===== src/rtl/delay_sum_engine.sv =====
// delay_sum_engine
//   Delay-and-sum engine. For each output point t of a frame it looks up a
//   per-channel delay, reads the delayed sample of every channel, sums the
//   samples in a guard-bit accumulator and hands the sum to a ready/valid sink.
//
//   Ports
//     clk        sole clock, rising edge
//     reset_n    asynchronous active-low reset
//     start      frame start pulse (ignored while busy or on the done cycle)
//     busy       frame in progress
//     done       one-cycle end-of-frame pulse
//     dly_rd_en  delay-table read strobe, dly_addr = ch*OUT_LEN + t
//     dly_data   delay value, valid one cycle after dly_rd_en
//     smp_rd_en  sample-memory read strobe, smp_addr = {ch, delay}
//     smp_data   signed sample, valid one cycle after smp_rd_en
//     out_valid  output word valid; out_data/out_idx/out_last stable while high
//     out_ready  sink accepts the word on an edge where out_valid is high
//     out_data   signed channel sum
//     out_idx    output point index t
//     out_last   high with the final point of the frame
//
//   Build option
//     DSE_SATURATE_EN  defined: out_data is the sum saturated to OUT_W bits;
//                      undefined: out_data is the low OUT_W bits of the sum.
//     Both builds are identical when OUT_W covers the accumulator width.
module delay_sum_engine #(
    parameter int NUM_CH  = 8,
    parameter int OUT_LEN = 768,
    parameter int SMP_W   = 32,
    parameter int SMP_AW  = 13,
    parameter int DLY_AW  = 13,
    parameter int OUT_W   = 40
) (
    input  logic                                clk,
    input  logic                                reset_n,
    input  logic                                start,
    output logic                                busy,
    output logic                                done,
    output logic                                dly_rd_en,
    output logic [DLY_AW-1:0]                   dly_addr,
    input  logic [SMP_AW-1:0]                   dly_data,
    output logic                                smp_rd_en,
    output logic [SMP_AW+$clog2(NUM_CH)-1:0]    smp_addr,
    input  logic signed [SMP_W-1:0]             smp_data,
    output logic                                out_valid,
    input  logic                                out_ready,
    output logic signed [OUT_W-1:0]             out_data,
    output logic [$clog2(OUT_LEN)-1:0]          out_idx,
    output logic                                out_last
);

    localparam int CH_W  = $clog2(NUM_CH);
    localparam int IDX_W = $clog2(OUT_LEN);
    localparam int ACC_W = SMP_W + CH_W;

    typedef enum logic [2:0] {
        IDLE   = 3'd0,
        RD_DLY = 3'd1,
        RD_SMP = 3'd2,
        ACC    = 3'd3,
        EMIT   = 3'd4
    } state_t;

    state_t                   state, state_nxt;
    logic [CH_W-1:0]          ch, ch_nxt;
    logic [IDX_W-1:0]         t, t_nxt;
    logic signed [ACC_W-1:0]  acc, acc_nxt;
    logic                     done_nxt;
    logic signed [OUT_W-1:0]  acc_out;

    always_ff @(posedge clk or negedge reset_n) begin
        if (!reset_n) begin
            state <= IDLE;
            ch    <= '0;
            t     <= '0;
            acc   <= '0;
            done  <= 1'b0;
        end else begin
            state <= state_nxt;
            ch    <= ch_nxt;
            t     <= t_nxt;
            acc   <= acc_nxt;
            done  <= done_nxt;
        end
    end

    // Sum to output width: sign-extend when wide enough, otherwise wrap or clamp.
    generate
        if (OUT_W >= ACC_W) begin : g_wide
            assign acc_out = OUT_W'(acc);
        end else begin : g_narrow
`ifdef DSE_SATURATE_EN
            // In range when all bits from the output sign bit upward agree.
            always_comb begin
                if (acc[ACC_W-1:OUT_W-1] == {(ACC_W-OUT_W+1){acc[ACC_W-1]}})
                    acc_out = acc[OUT_W-1:0];
                else if (acc[ACC_W-1])
                    acc_out = {1'b1, {(OUT_W-1){1'b0}}};
                else
                    acc_out = {1'b0, {(OUT_W-1){1'b1}}};
            end
`else
            assign acc_out = acc[OUT_W-1:0];
`endif
        end
    endgenerate

    assign busy = (state != IDLE);

    always_comb begin
        state_nxt = state;
        ch_nxt    = ch;
        t_nxt     = t;
        acc_nxt   = acc;
        done_nxt  = 1'b0;
        dly_rd_en = 1'b0;
        dly_addr  = '0;
        smp_rd_en = 1'b0;
        smp_addr  = '0;
        out_valid = 1'b0;
        out_data  = '0;
        out_idx   = '0;
        out_last  = 1'b0;

        case (state)
            IDLE: begin
                // done is high only on the cycle after the final transfer,
                // so gating with it drops a start that coincides with it.
                if (start && !done) begin
                    t_nxt     = '0;
                    ch_nxt    = '0;
                    acc_nxt   = '0;
                    state_nxt = RD_DLY;
                end
            end
            RD_DLY: begin
                dly_rd_en = 1'b1;
                dly_addr  = DLY_AW'(ch) * DLY_AW'(OUT_LEN) + DLY_AW'(t);
                state_nxt = RD_SMP;
            end
            RD_SMP: begin
                smp_rd_en = 1'b1;
                smp_addr  = {ch, dly_data};
                state_nxt = ACC;
            end
            ACC: begin
                acc_nxt = acc + {{CH_W{smp_data[SMP_W-1]}}, smp_data};
                if (ch == CH_W'(NUM_CH - 1)) begin
                    state_nxt = EMIT;
                end else begin
                    ch_nxt    = ch + CH_W'(1);
                    state_nxt = RD_DLY;
                end
            end
            EMIT: begin
                out_valid = 1'b1;
                out_data  = acc_out;
                out_idx   = t;
                out_last  = (t == IDX_W'(OUT_LEN - 1));
                if (out_ready) begin
                    if (t == IDX_W'(OUT_LEN - 1)) begin
                        done_nxt  = 1'b1;
                        state_nxt = IDLE;
                    end else begin
                        t_nxt     = t + IDX_W'(1);
                        ch_nxt    = '0;
                        acc_nxt   = '0;
                        state_nxt = RD_DLY;
                    end
                end
            end
            default: state_nxt = IDLE;
        endcase
    end

endmodule


===== config.mk =====
export PLATFORM = ihp-sg13g2
export DESIGN_NAME = delay_sum_engine
export DESIGN_NICKNAME = d
export VERILOG_FILES = /design/src/rtl/delay_sum_engine.sv
export SDC_FILE = /design/constraint.sdc
export NUM_CORES = 1
export LEC_CHECK = 0
export ABC_CLOCK_PERIOD_IN_PS = 1900
export BUFFER_PORTS_ARGS = -buffer_cell sg13g2_buf_2
export CORE_UTILIZATION = 47
export DETAILED_ROUTE_END_ITERATION = 12
export GPL_TIMING_DRIVEN = 0
export PLACE_DENSITY = 0.73
export REMOVE_ABC_BUFFERS = 1
export SYNTH_ARGS = -nofsm -noshare
export SYNTH_HDL_FRONTEND = slang
export SYNTH_SLANG_ARGS = --single-unit

===== constraint.sdc =====
create_clock -name clk -period 1.9 [get_ports clk]
set_input_delay 0.095 -clock clk [delete_from_list [all_inputs] [get_ports clk]]
set_output_delay 0.095 -clock clk [all_outputs]
set_load 0.03 [all_outputs]

# --- After elaboration in Yosys (flattened, before gate mapping) ---
# Cells that the tools add are included.
op_classes:
  addsub: 4
  multipliers: 1
  div_mod_pow: 0
  magnitude_cmp: 0
  eq_ne: 10
  n_shift: 0
  muxes: 29
  bitwise_logic: 0
  reduce_logical: 10
ops:
  columns: ["operator", "n"]
  rows:
  - ["$mux W35", 3]
  - ["$pmux W35 S3", 1]
  - ["$mux W10", 4]
  - ["$mux W40", 1]
  - ["$add A35 B35 Y35", 1]
  - ["$mux W3", 7]
  - ["$pmux W10 S2", 1]
  - ["$mux W16", 1]
  - ["$pmux W3 S5", 1]
  - ["$add A13 B10 Y13", 1]
  - ["$mux W13", 1]
  - ["$add A10 B1 Y10 const B", 1]
  - ["$eq A10 B10 Y1 const B", 1]
  - ["$pmux W3 S3", 1]
  - ["$mux W1", 8]
  - ["$ne A2 B2 Y1 const B", 4]
  - ["$reduce_and A4 Y1", 2]
  - ["$eq A3 B2 Y1 const B", 2]
  - ["$eq A3 B3 Y1 const B", 2]
  - ["$reduce_bool A3 Y1", 2]
  - ["$mul A3 B2 Y5 const B", 1]
  - ["$reduce_and A5 Y1", 1]
  - ["$add A3 B1 Y3 const B", 1]
  - ["$eq A3 B1 Y1 const B", 1]
  - ["5 further kinds", 5]
word_totals:
  regBits: 52
  latchBits: 0
  ramBits: 0
  mem_bits_ro: 0
  in_bits: 49
  output_inout_bits: 85
  word_cells: 59
  n_memories: 0

# --- Depth between registers and ports, before layout ---
# Gate-level depths: netlist of the first run.
logic_depth:
  word_depth: 4
  mapped_depth: 13
  ltp_nobuf: 10

# --- Worst setup path after synthesis of the first run ---
# Ideal clock, no wire load.
synth_timing:
  path_type: "register to register"
  startpoint: "reg acc[11]"
  endpoint: "reg acc[34]"
  setup_time_ns: 0.118
  arrival_time_ns: 1.676
  required_ns: 1.782
  path_slack_ns: 0.106
  path_stages_with_launch: 14
  path_buffers: 3
  synth_period_minus_slack_ns: 1.794
  path_cell_list: "dfrbpq_1 > buf_8 > or2_2 > nand4_1 > nor4_2 > a221oi_1 > buf_4 > nand3b_1 > buf_4 > a21oi_2 > o21ai_1 > nor2_2 > mux2_1 > mux2_1"
synth_between:
  elab_chain_len: 2
synth_lines:
  columns: ["item", "line_no", "rtl"]
  rows:
  - ["start: declaration", "67", "logic signed [ACC_W-1:0] acc, acc_nxt;"]
  - ["start signal: assignment", "82", "acc <= acc_nxt;"]
  - ["$add A35 B35 Y35", "147", "acc_nxt = acc + {{CH_W{smp_data[SMP_W-1]}}, smp_data};"]
  - ["$pmux W35 S3", "125", "case (state)"]
# No other way between the ends.
# A chain may end at the register's enable or synchronous reset.

# --- Worst setup path in the final report of the first run ---
layout_timing:
  startpoint: "reg acc[9]"
  endpoint: "reg acc[34]"
# The elaborated chain is that of the path after synthesis.

==> impl_results.rst, run 1 <==
.. list-table::
   :header-rows: 1

   * - Metric
     - Value
   * - Routed length on Metal3
     - 10.7 mm
   * - Top layer in use
     - Metal5
   * - Global-route wire length before repair
     - 35.5 mm
   * - Max cap viols
     - 0
   * - Leakage power
     - 588 nW
   * - Maximum number of pins on one net before global-route repair
     - 9
   * - Kind of start point of the critical path
     - flop
   * - Number of ports placed on the die boundary
     - 134
   * - Post-synthesis register bit count
     - 52
   * - Area share of the largest cell type after synthesis
     - 0.269
   * - Vertical extent of the die
     - 177 µm
   * - Post-synthesis average cell area
     - 12.2 µm²
   * - Synth warn
     - 1
   * - Worst VDD drop
     - 13.6 mV
   * - Average vias per placed instance
     - 6.05
   * - Max-slew violation count
     - 0
   * - Placed wire-length estimate after detailed placement
     - 17.7 mm
   * - Fmax
     - 522 MHz
   * - Final count of hold timing violations
     - 0
   * - Number of cells produced by synthesis
     - 776
   * - Global placer's final weighted congestion
     - 0.508
   * - Number of clock sinks seen by CTS
     - 52
   * - Clock period minus worst slack
     - 1.92 ns
   * - Number of cells in the design after placement
     - 890
   * - Via total after detailed routing
     - 5,738
   * - Total power of the final layout
     - 6.20 mW
   * - X dimension of the die
     - 177 µm
   * - Number of antenna violations at the first check in global routing
     - 0
   * - Buffer cell driving the clock tree root
     - sg13g2_buf_8
   * - CTS tree
     - done
   * - All-Layer GR Usage
     - 0.0957
   * - Place WS
     - -0.360 ns
   * - Area inside the core boundary
     - 19,800 µm²
   * - Global route total overflow
     - 0
   * - Post-placement cell area
     - 10,400 µm²
   * - Max-fanout violation count
     - 0
   * - Worst slew margin relative to its limit
     - 0.884
   * - Fin Setup TNS
     - -0.0202 ns
   * - Library cell with the largest summed area after synthesis
     - sg13g2_dfrbpq_1
   * - TritonRoute pass-1 iters
     - 4
   * - Worst setup slack after layout
     - -0.0152 ns
   * - Level count of the clock H-tree
     - 3
   * - Violations in the final reports
     - setup timing
   * - Number of I/O port buffers
     - 133
   * - Critical path endpoint category
     - flop
   * - Placement Rows
     - 37
   * - Type of the worst setup path
     - flop to flop
   * - Initial core utilization
     - 0.479
   * - Tapcells
     - 0
   * - Area grow syn2layout
     - 18.2%
   * - Wire length on Metal4
     - 740 µm
   * - CTS max path bufs
     - 2
   * - Number of buffers added by the clock tree synthesis step
     - 9
   * - Yosys cell types
     - 36
   * - Area of the mapped netlist
     - 9480 µm²
   * - Largest cells by area after synthesis
     - sg13g2_dfrbpq_1, sg13g2_and2_1, sg13g2_o21ai_1
   * - Endpoint required time on the critical path
     - 1.96 ns
   * - Unrepaired setup endpoints after global routing
     - yes
   * - Part of the Yosys area used for sequential elements
     - 0.269
   * - Clock network latency to the later pin of the worst-skew pair
     - 0.18 ns
   * - Most frequent cells after synthesis
     - sg13g2_and2_1, sg13g2_o21ai_1, sg13g2_nand2_1, sg13g2_nor2_1, sg13g2_buf_1
   * - Final worst path period share
     - 1.01
   * - Hold_buf cts
     - 0
   * - Area of the die
     - 31,300 µm²
   * - Residual DRC count
     - 0
   * - Via count of the first global-routing pass
     - 5,571
   * - Most frequent cell after synthesis
     - sg13g2_and2_1
   * - Final wirelength
     - 23.2 mm
   * - Measured slew at the worst slew-check pin
     - 0.290 ns
   * - Post-layout instance area
     - 11,200 µm²
   * - Clock-pin transition on the worst setup and hold timing paths
     - 0.03 ns
   * - Fraction of layout instances using a drive strength above 1
     - 0.218
   * - Crit Path Max Fanout
     - 5
   * - Ys flop type
     - sg13g2_dfrbpq_1
   * - DR WL/cell
     - 24.4 µm
   * - Status
     - finished, violations left
   * - WP data arrival
     - 1.97 ns
   * - Number of standard cells in the final layout excluding fillers
     - 948
   * - Residual antenna-violating net count after detailed routing
     - 0
   * - HP Class
     - primary input to flop
   * - Number of violations reported at the end of detailed-routing iteration 0
     - 286
   * - ANT cells
     - 0
   * - Final Setup Violations
     - 2
   * - Wire length on Metal2
     - 11.7 mm
   * - Maximum clock skew at final layout
     - 0.00606 ns
   * - Final nets
     - 995
   * - Ratio of total power to cell area
     - 554 nW/µm²
-- worst max-delay path: stages (launching register included) --
cell and delay (ns):
sg13g2_dfrbpq_2 0.21, sg13g2_or2_1 0.12, sg13g2_nand4_1 0.11, sg13g2_buf_2 0.11, sg13g2_nor4_2 0.14, sg13g2_a221oi_1 0.10, sg13g2_buf_2 0.11, sg13g2_nand3b_1 0.11
sg13g2_buf_4 0.12, sg13g2_buf_1 0.07, sg13g2_a21oi_2 0.08, sg13g2_nor3_2 0.08, sg13g2_nor2_2 0.12, sg13g2_mux2_1 0.19, sg13g2_mux2_1 0.13
-- through the flow --
step	hold WS, ns	utilization
6_report	0.0757	0.565
5_1_grt	0.0614	0.565
4_1_cts	0.0593	0.549
3_5_place_dp	0.256	0.527
3_3_place_gp	0.259	0.505
2_1_floorplan	0.178	-
-- final timing paths --
kind                       endpoint  cells after the start       from  slack [ns]
min in group asynchronous      t[5]                      2    reset_n        0.31
setup / recovery            acc[34]                     14     acc[9]       -0.02
setup reg to reg            acc[34]                     14     acc[9]       -0.02
hold / removal             state[2]                      2  out_ready        0.08
max in group asynchronous   acc[15]                      4    reset_n        1.08
hold reg to reg                t[1]                      1       t[1]        0.32
-- routing by layer --
metal | global-route usage | vias up
Metal2 | 0.231 | 2592
Metal1 | - | 3017
Metal5 | 0 | -
Metal3 | 0.157 | 127
Metal4 | 0.00274 | 2
-- sequential cells by signal (all words and copies together), names as in the netlist --
name,flops
acc,35
t,10
ch,3
state,3
done,1
-- cell families (layout without fill, tap and decap cells) --
kind of cell | after synthesis | after routing | share of synthesized area
XOR/XNOR | 42 | 42 | 0.0643
AND/OR/NAND/NOR | 383 | 383 | 0.370
multiplexers | 6 | 6 | 0.0115
buffers and inverters | 114 | 286 | 0.0925
AO/OA/AOI/OAI | 179 | 179 | 0.192
flip-flops | 52 | 52 | 0.269
-- final cells by class --
type | instances | area, µm²
clock buffer | 9 | 212
clock inverter | 4 | 21.8
fill | 1184 | 8610
inverter | 35 | 191
multi-input combinational | 610 | 6150
sequential | 52 | 2560
timing repair buffer | 238 | 2060
-- placed cells by master, fill, tap and decap left out, types with 4 or more instances in the layout --
| cell type | netlist | routed |
|---|---|---|
| sg13g2_a21o_1 | 26 | 26 |
| sg13g2_a21oi_1 | 51 | 46 |
| sg13g2_a21oi_2 | 2 | 7 |
| sg13g2_a221oi_1 | 14 | 14 |
| sg13g2_a22oi_1 | 10 | 10 |
| sg13g2_and2_1 | 82 | 81 |
| sg13g2_and3_1 | 9 | 9 |
| sg13g2_and4_1 | 4 | 4 |
| sg13g2_buf_1 | 60 | 80 |
| sg13g2_buf_2 | 8 | 151 |
| sg13g2_buf_4 | 9 | 6 |
| sg13g2_buf_8 | 2 | 10 |
| sg13g2_dfrbpq_1 | 52 | 44 |
| sg13g2_dfrbpq_2 | 0 | 8 |
| sg13g2_inv_1 | 35 | 39 |
| sg13g2_mux2_1 | 6 | 6 |
| sg13g2_nand2_1 | 69 | 68 |
| sg13g2_nand2b_1 | 16 | 16 |
| sg13g2_nand3_1 | 30 | 30 |
| sg13g2_nand3b_1 | 14 | 14 |
| sg13g2_nand4_1 | 14 | 14 |
| sg13g2_nor2_1 | 62 | 57 |
| sg13g2_nor2_2 | 1 | 6 |
| sg13g2_nor2b_1 | 9 | 7 |
| sg13g2_nor3_1 | 24 | 22 |
| sg13g2_nor3_2 | 2 | 4 |
| sg13g2_nor4_1 | 8 | 6 |
| sg13g2_nor4_2 | 3 | 5 |
| sg13g2_o21ai_1 | 76 | 76 |
| sg13g2_or2_1 | 18 | 17 |
| sg13g2_or3_1 | 10 | 10 |
| sg13g2_xnor2_1 | 20 | 20 |
| sg13g2_xor2_1 | 22 | 22 |
-- power by group --
part	internal, mW	total (mW)	switching (mW)
Combinational	1.34	3.26	1.92
Clock	0.356	0.652	0.296
Sequential	2.03	2.29	0.267
Total	3.72	6.20	2.48
-- repair_timing --
item,CTS,global route
setup endpoints to repair,36,43
resized for setup,14,31
setup buffers,19,27
pin swaps,9,32
No activity file was read; power rests on OpenSTA's default activity.
==> inputs of run 2 (changes only) <==
==> constraint.sdc (replaced) <==
create_clock -name clk -period 1.9 [get_ports clk]
set_input_delay 0.285 -clock clk [delete_from_list [all_inputs] [get_ports clk]]
set_output_delay 0.285 -clock clk [all_outputs]
set_load 0.03 [all_outputs]
==> run 2 against run 1 <==
Effect of this change: the run still ends with setup timing unresolved; combinational power decreased by 1%; largest power group unchanged; sequential share of layout area increased by 0.094 points; die area unchanged; wire length about the same; clock power about the same; clock skew about the same; highest routed layer unchanged; hold slack improved by 0.19 ns; flip-flop and latch count unchanged.
==> impl_results.rst, run 2 (synthesis results as in run 1) <==
.. list-table::
   :header-rows: 1

   * - Metric
     - Value
   * - Kind of start point of the critical path
     - flop
   * - CTS tree
     - done
   * - Series of cell instances along the critical path
     - or2_1, nand4_1, buf_2, nor4_2, a221oi_1, buf_2, nand3b_1, buf_4, buf_1, a21oi_2, nor3_2, nor2_2, mux2_1, mux2_1
   * - Fraction of layout instances using a drive strength above 1
     - 0.213 (-0.00520)
   * - Global route total overflow
     - 0 (unchanged)
   * - Area inside the core boundary
     - 19,800 µm² (unchanged)
   * - Worst hold-check slack
     - 0.265 ns (+0.189 ns)
   * - Number of ports placed on the die boundary
     - 134 (unchanged)
   * - Final Setup Violations
     - 4 (+2)
   * - Clock period minus worst slack
     - 1.92 ns (+0.00312 ns)
   * - Max-slew violation count
     - 0 (unchanged)
   * - Residual antenna-violating net count after detailed routing
     - 0 (unchanged)
   * - Via count of the first global-routing pass
     - 5,597 (+0.47%)
   * - Maximum number of pins on one net before global-route repair
     - 9 (unchanged)
   * - Max-fanout violation count
     - 0 (unchanged)
   * - HP Class
     - primary input to flop
   * - Hold_buf cts
     - 0 (unchanged)
   * - Status
     - finished, violations left
   * - Residual DRC count
     - 0 (unchanged)
   * - Placed wire-length estimate after detailed placement
     - 17.7 mm (unchanged)
   * - Ratio of total power to cell area
     - 553 nW/µm² (-0.23%)
   * - WP data arrival
     - 1.98 ns (about the same)
   * - Measured slew at the worst slew-check pin
     - 0.287 ns (-0.00242 ns)
   * - Crit-path leading delay family
     - simple AND/OR/NAND/NOR gates
   * - Clock-pin transition on the worst setup and hold timing paths
     - 0.03 ns (about the same)
   * - Number of antenna violations at the first check in global routing
     - 0 (unchanged)
   * - Type of the worst setup path
     - flop to flop
   * - Buffer cell driving the clock tree root
     - sg13g2_buf_8
   * - Number of buffers added by the clock tree synthesis step
     - 9 (unchanged)
   * - Final count of hold timing violations
     - 0 (unchanged)
   * - Area grow syn2layout
     - 17.5%
   * - Average vias per placed instance
     - 6.08 (+0.51%)
   * - Endpoint required time on the critical path
     - 1.96 ns (about the same)
   * - Clock network latency to the later pin of the worst-skew pair
     - 0.18 ns (about the same)
   * - Placement Rows
     - 37 (unchanged)
   * - Worst slew margin relative to its limit
     - 0.885 (+0.000967)
   * - Register with the highest flop count
     - acc
   * - Delay of the slowest cell on the worst path
     - 0.21 ns (about the same)
   * - Worst setup slack after layout
     - -0.0184 ns (-0.00312 ns)
   * - DR WL/cell
     - 24.5 µm (+0.43%)
   * - Util after Layout
     - 0.562 (-0.00311)
   * - Worst VDD drop
     - 13.7 mV (+0.61%)
   * - Total power of the final layout
     - 6.16 mW (-0.78%)
   * - Unrepaired setup endpoints after global routing
     - yes
   * - Combined buffer and inverter count along the critical path
     - 4 (unchanged)
   * - Vertical extent of the die
     - 177 µm (unchanged)
   * - Number of I/O port buffers
     - 133 (unchanged)
   * - Maximum clock skew at final layout
     - 0.00638 ns (+0.000319 ns)
   * - Level count of the clock H-tree
     - 3 (unchanged)
   * - Place WS
     - -0.493 ns (-0.133 ns)
   * - Final worst path period share
     - 1.01 (+0.00164)
   * - Area of the die
     - 31,300 µm² (unchanged)
   * - Global placer's final weighted congestion
     - 0.508 (unchanged)
   * - Standard cell with the maximum stage delay on the critical path
     - sg13g2_dfrbpq_2
   * - Tapcells
     - 0 (unchanged)
   * - CTS max path bufs
     - 2 (unchanged)
   * - All-Layer GR Usage
     - 0.0964 (+0.000696)
   * - Initial core utilization
     - 0.479 (unchanged)
   * - ANT cells
     - 0 (unchanged)
   * - Most frequent standard cell in the layout excluding fill and tap cells
     - sg13g2_buf_2
   * - Max cap viols
     - 0 (unchanged)
   * - Most frequent cells in the layout
     - sg13g2_buf_2, sg13g2_and2_1, sg13g2_o21ai_1, sg13g2_buf_1, sg13g2_nand2_1
   * - Number of clock sinks seen by CTS
     - 52 (unchanged)
   * - Violations in the final reports
     - setup timing
   * - Critical path endpoint category
     - flop
   * - X dimension of the die
     - 177 µm (unchanged)
   * - Final wirelength
     - 23.1 mm (about the same)
   * - Via total after detailed routing
     - 5,737 (-0.017%)
   * - Crit Path Max Fanout
     - 5 (unchanged)
   * - Fmax
     - 521 MHz (-0.16%)
   * - Final nets
     - 990 (-0.50%)
   * - Number of violations reported at the end of detailed-routing iteration 0
     - 300 (+4.9%)
   * - Fillcell total
     - 1,189 (+0.42%)
   * - Leakage power
     - 590 nW (+0.40%)
   * - Largest registers ranked by flip-flop count
     - acc (35), t (10)
   * - Global-route wire length before repair
     - 35.8 mm (+0.73%)
   * - Number of flip-flops under the largest register name
     - 35 (unchanged)
   * - TritonRoute pass-1 iters
     - 4 (unchanged)
[run 2: cell types whose count changed in the layout (fill, tap and decap cells not counted)]
| cell | change |
|---|---|
| sg13g2_and2_1 | +1 |
| sg13g2_inv_1 | -1 |
| sg13g2_dfrbpq_1 | +2 |
| sg13g2_inv_2 | +1 |
| sg13g2_buf_1 | -4 |
| sg13g2_dfrbpq_2 | -2 |
| sg13g2_a21oi_2 | -2 |
| sg13g2_nor2_2 | -1 |
| sg13g2_and2_2 | -1 |
| sg13g2_nor2_1 | +1 |
| sg13g2_buf_4 | -1 |
| sg13g2_a21oi_1 | +2 |
[run 2: area by class of cell]
type / count / area [µm²] / area share
Clock buffer: 9 / 212 / 0.0191
Clock inverter: 4 / 21.8 / 0.00196
Inverter: 35 / 192 / 0.0173
Multi-Input combinational cell: 610 / 6130 / 0.551
Sequential cell: 52 / 2560 / 0.230
Timing Repair Buffer: 233 / 2020 / 0.181
[run 2: metrics by stage]
step | std cells | setup TNS [ns] | cell area, µm²
CTS | 922 | -0.00265 | 10900
floorplan | 697 | -3.68 | 8790
global route | 943 | -1.22 | 11100
global placement | 830 | -67.28 | 10000
finish | 943 | -0.0401 | 11100
detailed placement | 890 | -8.64 | 10400
[run 2: repair_timing]
action                                  4_1_cts  5_1_grt
pin swaps                                    11       23
gates resized for setup                      20       19
setup buffers                                20       21
endpoints found under the setup margin       46       42
[run 2: power breakdown]
group / internal, mW / total (mW) / switching (mW)
Combinational: 1.31 / 3.22 / 1.91
Sequential: 2.02 / 2.29 / 0.266
Clock: 0.356 / 0.651 / 0.295
Total: 3.69 / 6.16 / 2.47
[run 2: worst paths after layout]
check | start | to | slack, ns | cells past startpoint
max | acc[9] | acc[34] | -0.02 | 14
min | out_ready | state[2] | 0.27 | 2
max reg2reg | acc[9] | acc[34] | -0.02 | 14
min reg2reg | acc[1] | acc[1] | 0.32 | 2
max in group asynchronous | reset_n | acc[15] | 0.88 | 4
min in group asynchronous | reset_n | t[5] | 0.50 | 2
[run 2: metal layers]
metal,up-vias,global-route usage,routed length (µm)
Metal5,-,0,5
Metal4,2,0.00274,613
Metal3,113,0.157,10700
Metal2,2615,0.234,11800
Metal1,3007,-,-
[run 2: worst register-to-register path, stage delays in order, from the launching register on]
cell,delay [ns]
sg13g2_dfrbpq_2,0.21
sg13g2_or2_1,0.12
sg13g2_nand4_1,0.11
sg13g2_buf_2,0.11
sg13g2_nor4_2,0.14
sg13g2_a221oi_1,0.10
sg13g2_buf_2,0.11
sg13g2_nand3b_1,0.12
sg13g2_buf_4,0.12
sg13g2_buf_1,0.08
sg13g2_a21oi_2,0.07
sg13g2_nor3_2,0.07
sg13g2_nor2_2,0.12
sg13g2_mux2_1,0.19
sg13g2_mux2_1,0.13
==> inputs of run 3 (changes only) <==
--- a/config.mk
+++ b/config.mk
@@ -6,7 +6,7 @@
 export NUM_CORES = 1
 export LEC_CHECK = 0
 export ABC_CLOCK_PERIOD_IN_PS = 1900
-export BUFFER_PORTS_ARGS = -buffer_cell sg13g2_buf_2
+export BUFFER_PORTS_ARGS = -buffer_cell sg13g2_buf_1
 export CORE_UTILIZATION = 47
 export DETAILED_ROUTE_END_ITERATION = 12
 export GPL_TIMING_DRIVEN = 0
==> run 3 against run 2 <==
Effect of this change: the flow now finishes without violations; register-to-register slack gained 0.09 ns; flip-flop and latch count is the same; hold slack gained 0.019 ns; power grew 0.76%; clock-buffer cell count is the same; maximum frequency grew 3.9%; largest power group unchanged.
==> impl_results.rst, run 3 (synthesis results as in run 1) <==
.. list-table::
   :header-rows: 1

   * - Metric
     - Value
   * - Status
     - complete, no violations
   * - Clock period minus worst slack
     - 1.85 ns (-0.0714 ns)
   * - Series of cell instances along the critical path
     - buf_1, a21oi_1, o21ai_1, or2_1, a221oi_1, buf_2, nand3b_1, buf_4, buf_4, nand3_1, a21oi_2, buf_2, and4_1, nor4_1, nor2b_1
   * - Number of cells in the design after placement
     - 891 (+0.11%)
   * - Register with the highest flop count
     - acc
   * - Delay of the slowest cell on the worst path
     - 0.16 ns (-0.05 ns)
   * - Via count of the first global-routing pass
     - 5,601 (+0.071%)
   * - Worst slew margin relative to its limit
     - 0.890 (+0.00487)
   * - HP Class
     - primary input to flop
   * - Fraction of layout instances using a drive strength above 1
     - 0.0927 (-0.120)
   * - Util after Layout
     - 0.555 (-0.00687)
   * - Type of the worst setup path
     - primary input to flop
   * - Measured slew at the worst slew-check pin
     - 0.275 ns (-0.0122 ns)
   * - Final Setup Violations
     - 0 (-4)
   * - Placed wire-length estimate after detailed placement
     - 17.7 mm (-0.49%)
   * - Endpoint required time on the critical path
     - 1.95 ns (about the same)
   * - Final count of hold timing violations
     - 0 (unchanged)
   * - Number of flip-flops under the largest register name
     - 35 (unchanged)
   * - Worst VDD drop
     - 6.90 mV (-50%)
   * - Number of clock sinks seen by CTS
     - 52 (unchanged)
   * - Max cap viols
     - 0 (unchanged)
   * - Clock-pin transition on the worst setup and hold timing paths
     - 0.03 ns (about the same)
   * - Buffer cell driving the clock tree root
     - sg13g2_buf_8
   * - Final nets
     - 996 (+0.61%)
   * - Initial core utilization
     - 0.479 (unchanged)
   * - Placement Rows
     - 37 (unchanged)
   * - Tapcells
     - 0 (unchanged)
   * - Global route total overflow
     - 0 (unchanged)
   * - All-Layer GR Usage
     - 0.0972 (+0.000791)
   * - Number of buffers added by the clock tree synthesis step
     - 9 (unchanged)
   * - Final wirelength
     - 23.1 mm (-0.18%)
   * - Number of violations reported at the end of detailed-routing iteration 0
     - 350 (+17%)
   * - Residual DRC count
     - 0 (unchanged)
   * - X dimension of the die
     - 177 µm (unchanged)
   * - Crit Path Max Fanout
     - 6 (+1)
   * - Area inside the core boundary
     - 19,800 µm² (unchanged)
   * - Number of antenna violations at the first check in global routing
     - 0 (unchanged)
   * - Place WS
     - -0.549 ns (-0.0555 ns)
   * - Final worst path period share
     - 0.972 (-0.0376)
   * - Most frequent cells in the layout
     - sg13g2_buf_1, sg13g2_and2_1, sg13g2_o21ai_1, sg13g2_nand2_1, sg13g2_nor2_1
   * - Largest registers ranked by flip-flop count
     - acc (35), t (10)
   * - Area of the die
     - 31,300 µm² (unchanged)
   * - Area grow syn2layout
     - 16.1%
   * - Residual antenna-violating net count after detailed routing
     - 0 (unchanged)
   * - Number of standard cells in the final layout excluding fillers
     - 949 (+0.64%)
   * - Combined buffer and inverter count along the critical path
     - 5 (+1)
   * - Kind of start point of the critical path
     - primary input
   * - Vertical extent of the die
     - 177 µm (unchanged)
   * - Number of I/O port buffers
     - 133 (unchanged)
   * - Via total after detailed routing
     - 5,724 (-0.23%)
   * - CTS tree
     - done
   * - Max-fanout violation count
     - 0 (unchanged)
   * - Level count of the clock H-tree
     - 3 (unchanged)
   * - Crit-path leading delay family
     - simple AND/OR/NAND/NOR gates
   * - WP data arrival
     - 1.90 ns (-0.08 ns)
   * - Average vias per placed instance
     - 6.03 (-0.86%)
   * - Number of ports placed on the die boundary
     - 134 (unchanged)
   * - Fillcell total
     - 1,217 (+2.4%)
   * - Max-slew violation count
     - 0 (unchanged)
   * - Maximum clock skew at final layout
     - 0.00589 ns (-0.000492 ns)
   * - Leakage power
     - 588 nW (-0.37%)
   * - Maximum number of pins on one net before global-route repair
     - 9 (unchanged)
   * - CTS max path bufs
     - 2 (unchanged)
   * - Fmax
     - 541 MHz (+3.9%)
   * - Fin Setup TNS
     - 0 ns (+0.0401 ns)
   * - Ratio of total power to cell area
     - 564 nW/µm² (+2.0%)
   * - Critical path endpoint category
     - flop
   * - Standard cell with the maximum stage delay on the critical path
     - sg13g2_and4_1
   * - Clock network latency to the later pin of the worst-skew pair
     - 0.18 ns (about the same)
   * - Unrepaired setup endpoints after global routing
     - yes
   * - Hold_buf cts
     - 0 (unchanged)
   * - ANT cells
     - 0 (unchanged)
   * - Global placer's final weighted congestion
     - 0.510 (+0.30%)
   * - DR WL/cell
     - 24.3 µm (-0.81%)
   * - TritonRoute pass-1 iters
     - 4 (unchanged)
   * - Most frequent standard cell in the layout excluding fill and tap cells
     - sg13g2_buf_1
   * - Worst setup slack after layout
     - 0.0531 ns (+0.0714 ns)
   * - Global-route wire length before repair
     - 36.0 mm (+0.56%)
==> run 3: cell count changes in the layout (fill, tap and decap cells not counted) <==
cell	change
sg13g2_buf_1	+131
sg13g2_buf_2	-127
sg13g2_a21oi_1	-5
sg13g2_a21oi_2	+5
sg13g2_dfrbpq_1	-5
sg13g2_dfrbpq_2	+5
sg13g2_buf_4	+3
sg13g2_and2_1	-1
sg13g2_and2_2	+1
sg13g2_buf_8	-1
sg13g2_nor3_1	-1
sg13g2_nor3_2	+1
==> run 3: power by group <==
group	internal, mW	switching (mW)
combinational	1.31	1.93
clock	0.356	0.300
sequential	2.03	0.265
==> run 3: per-layer routing <==
metal / wire length [µm] / share of wire / GRT usage / up-vias
Metal3: 10600 / 0.46 / 0.160 / 130
Metal5: 21 / 0.00091 / 0 / -
Metal1: - / - / - / 3019
Metal4: 774 / 0.034 / 0.000722 / 2
Metal2: 11700 / 0.50 / 0.235 / 2573
==> run 3: area by class of cell <==
cell class	instances	area, µm²	share of cell area
clock buffer	9	212	0.0193
sequential	52	2570	0.233
clock inverter	4	21.8	0.00198
inverter	35	192	0.0175
multi-input combinational	610	6170	0.561
timing repair buffer	239	1840	0.167
==> run 3: repair_timing <==
item	4_1_cts	5_1_grt
gates resized for setup	23	41
endpoints found under the setup margin	49	43
setup buffers	20	27
pin swaps	10	31
==> run 3: path summary, 6_finish.rpt <==
| kind | startpoint | to | slack (ns) | cells after the start |
|---|---|---|---|---|
| max | smp_data[2] | acc[29] | 0.05 | 15 |
| min | out_ready | done | 0.28 | 2 |
| min in group asynchronous | reset_n | acc[9] | 0.55 | 2 |
| min reg2reg | acc[6] | acc[6] | 0.32 | 1 |
| max reg2reg | acc[11] | acc[34] | 0.07 | 12 |
| max in group asynchronous | reset_n | acc[14] | 0.84 | 4 |
==> run 3: through the flow <==
step                      total power [mW]  cell area, µm²  hold WS, ns
after global placement                5.01            9760        0.309
after detailed placement              5.22           10200        0.318
after global routing                  6.68           11000        0.267
after floorplan                       4.31            8790        0.289
final                                 6.20           11000        0.284
after CTS                             6.00           10700        0.268
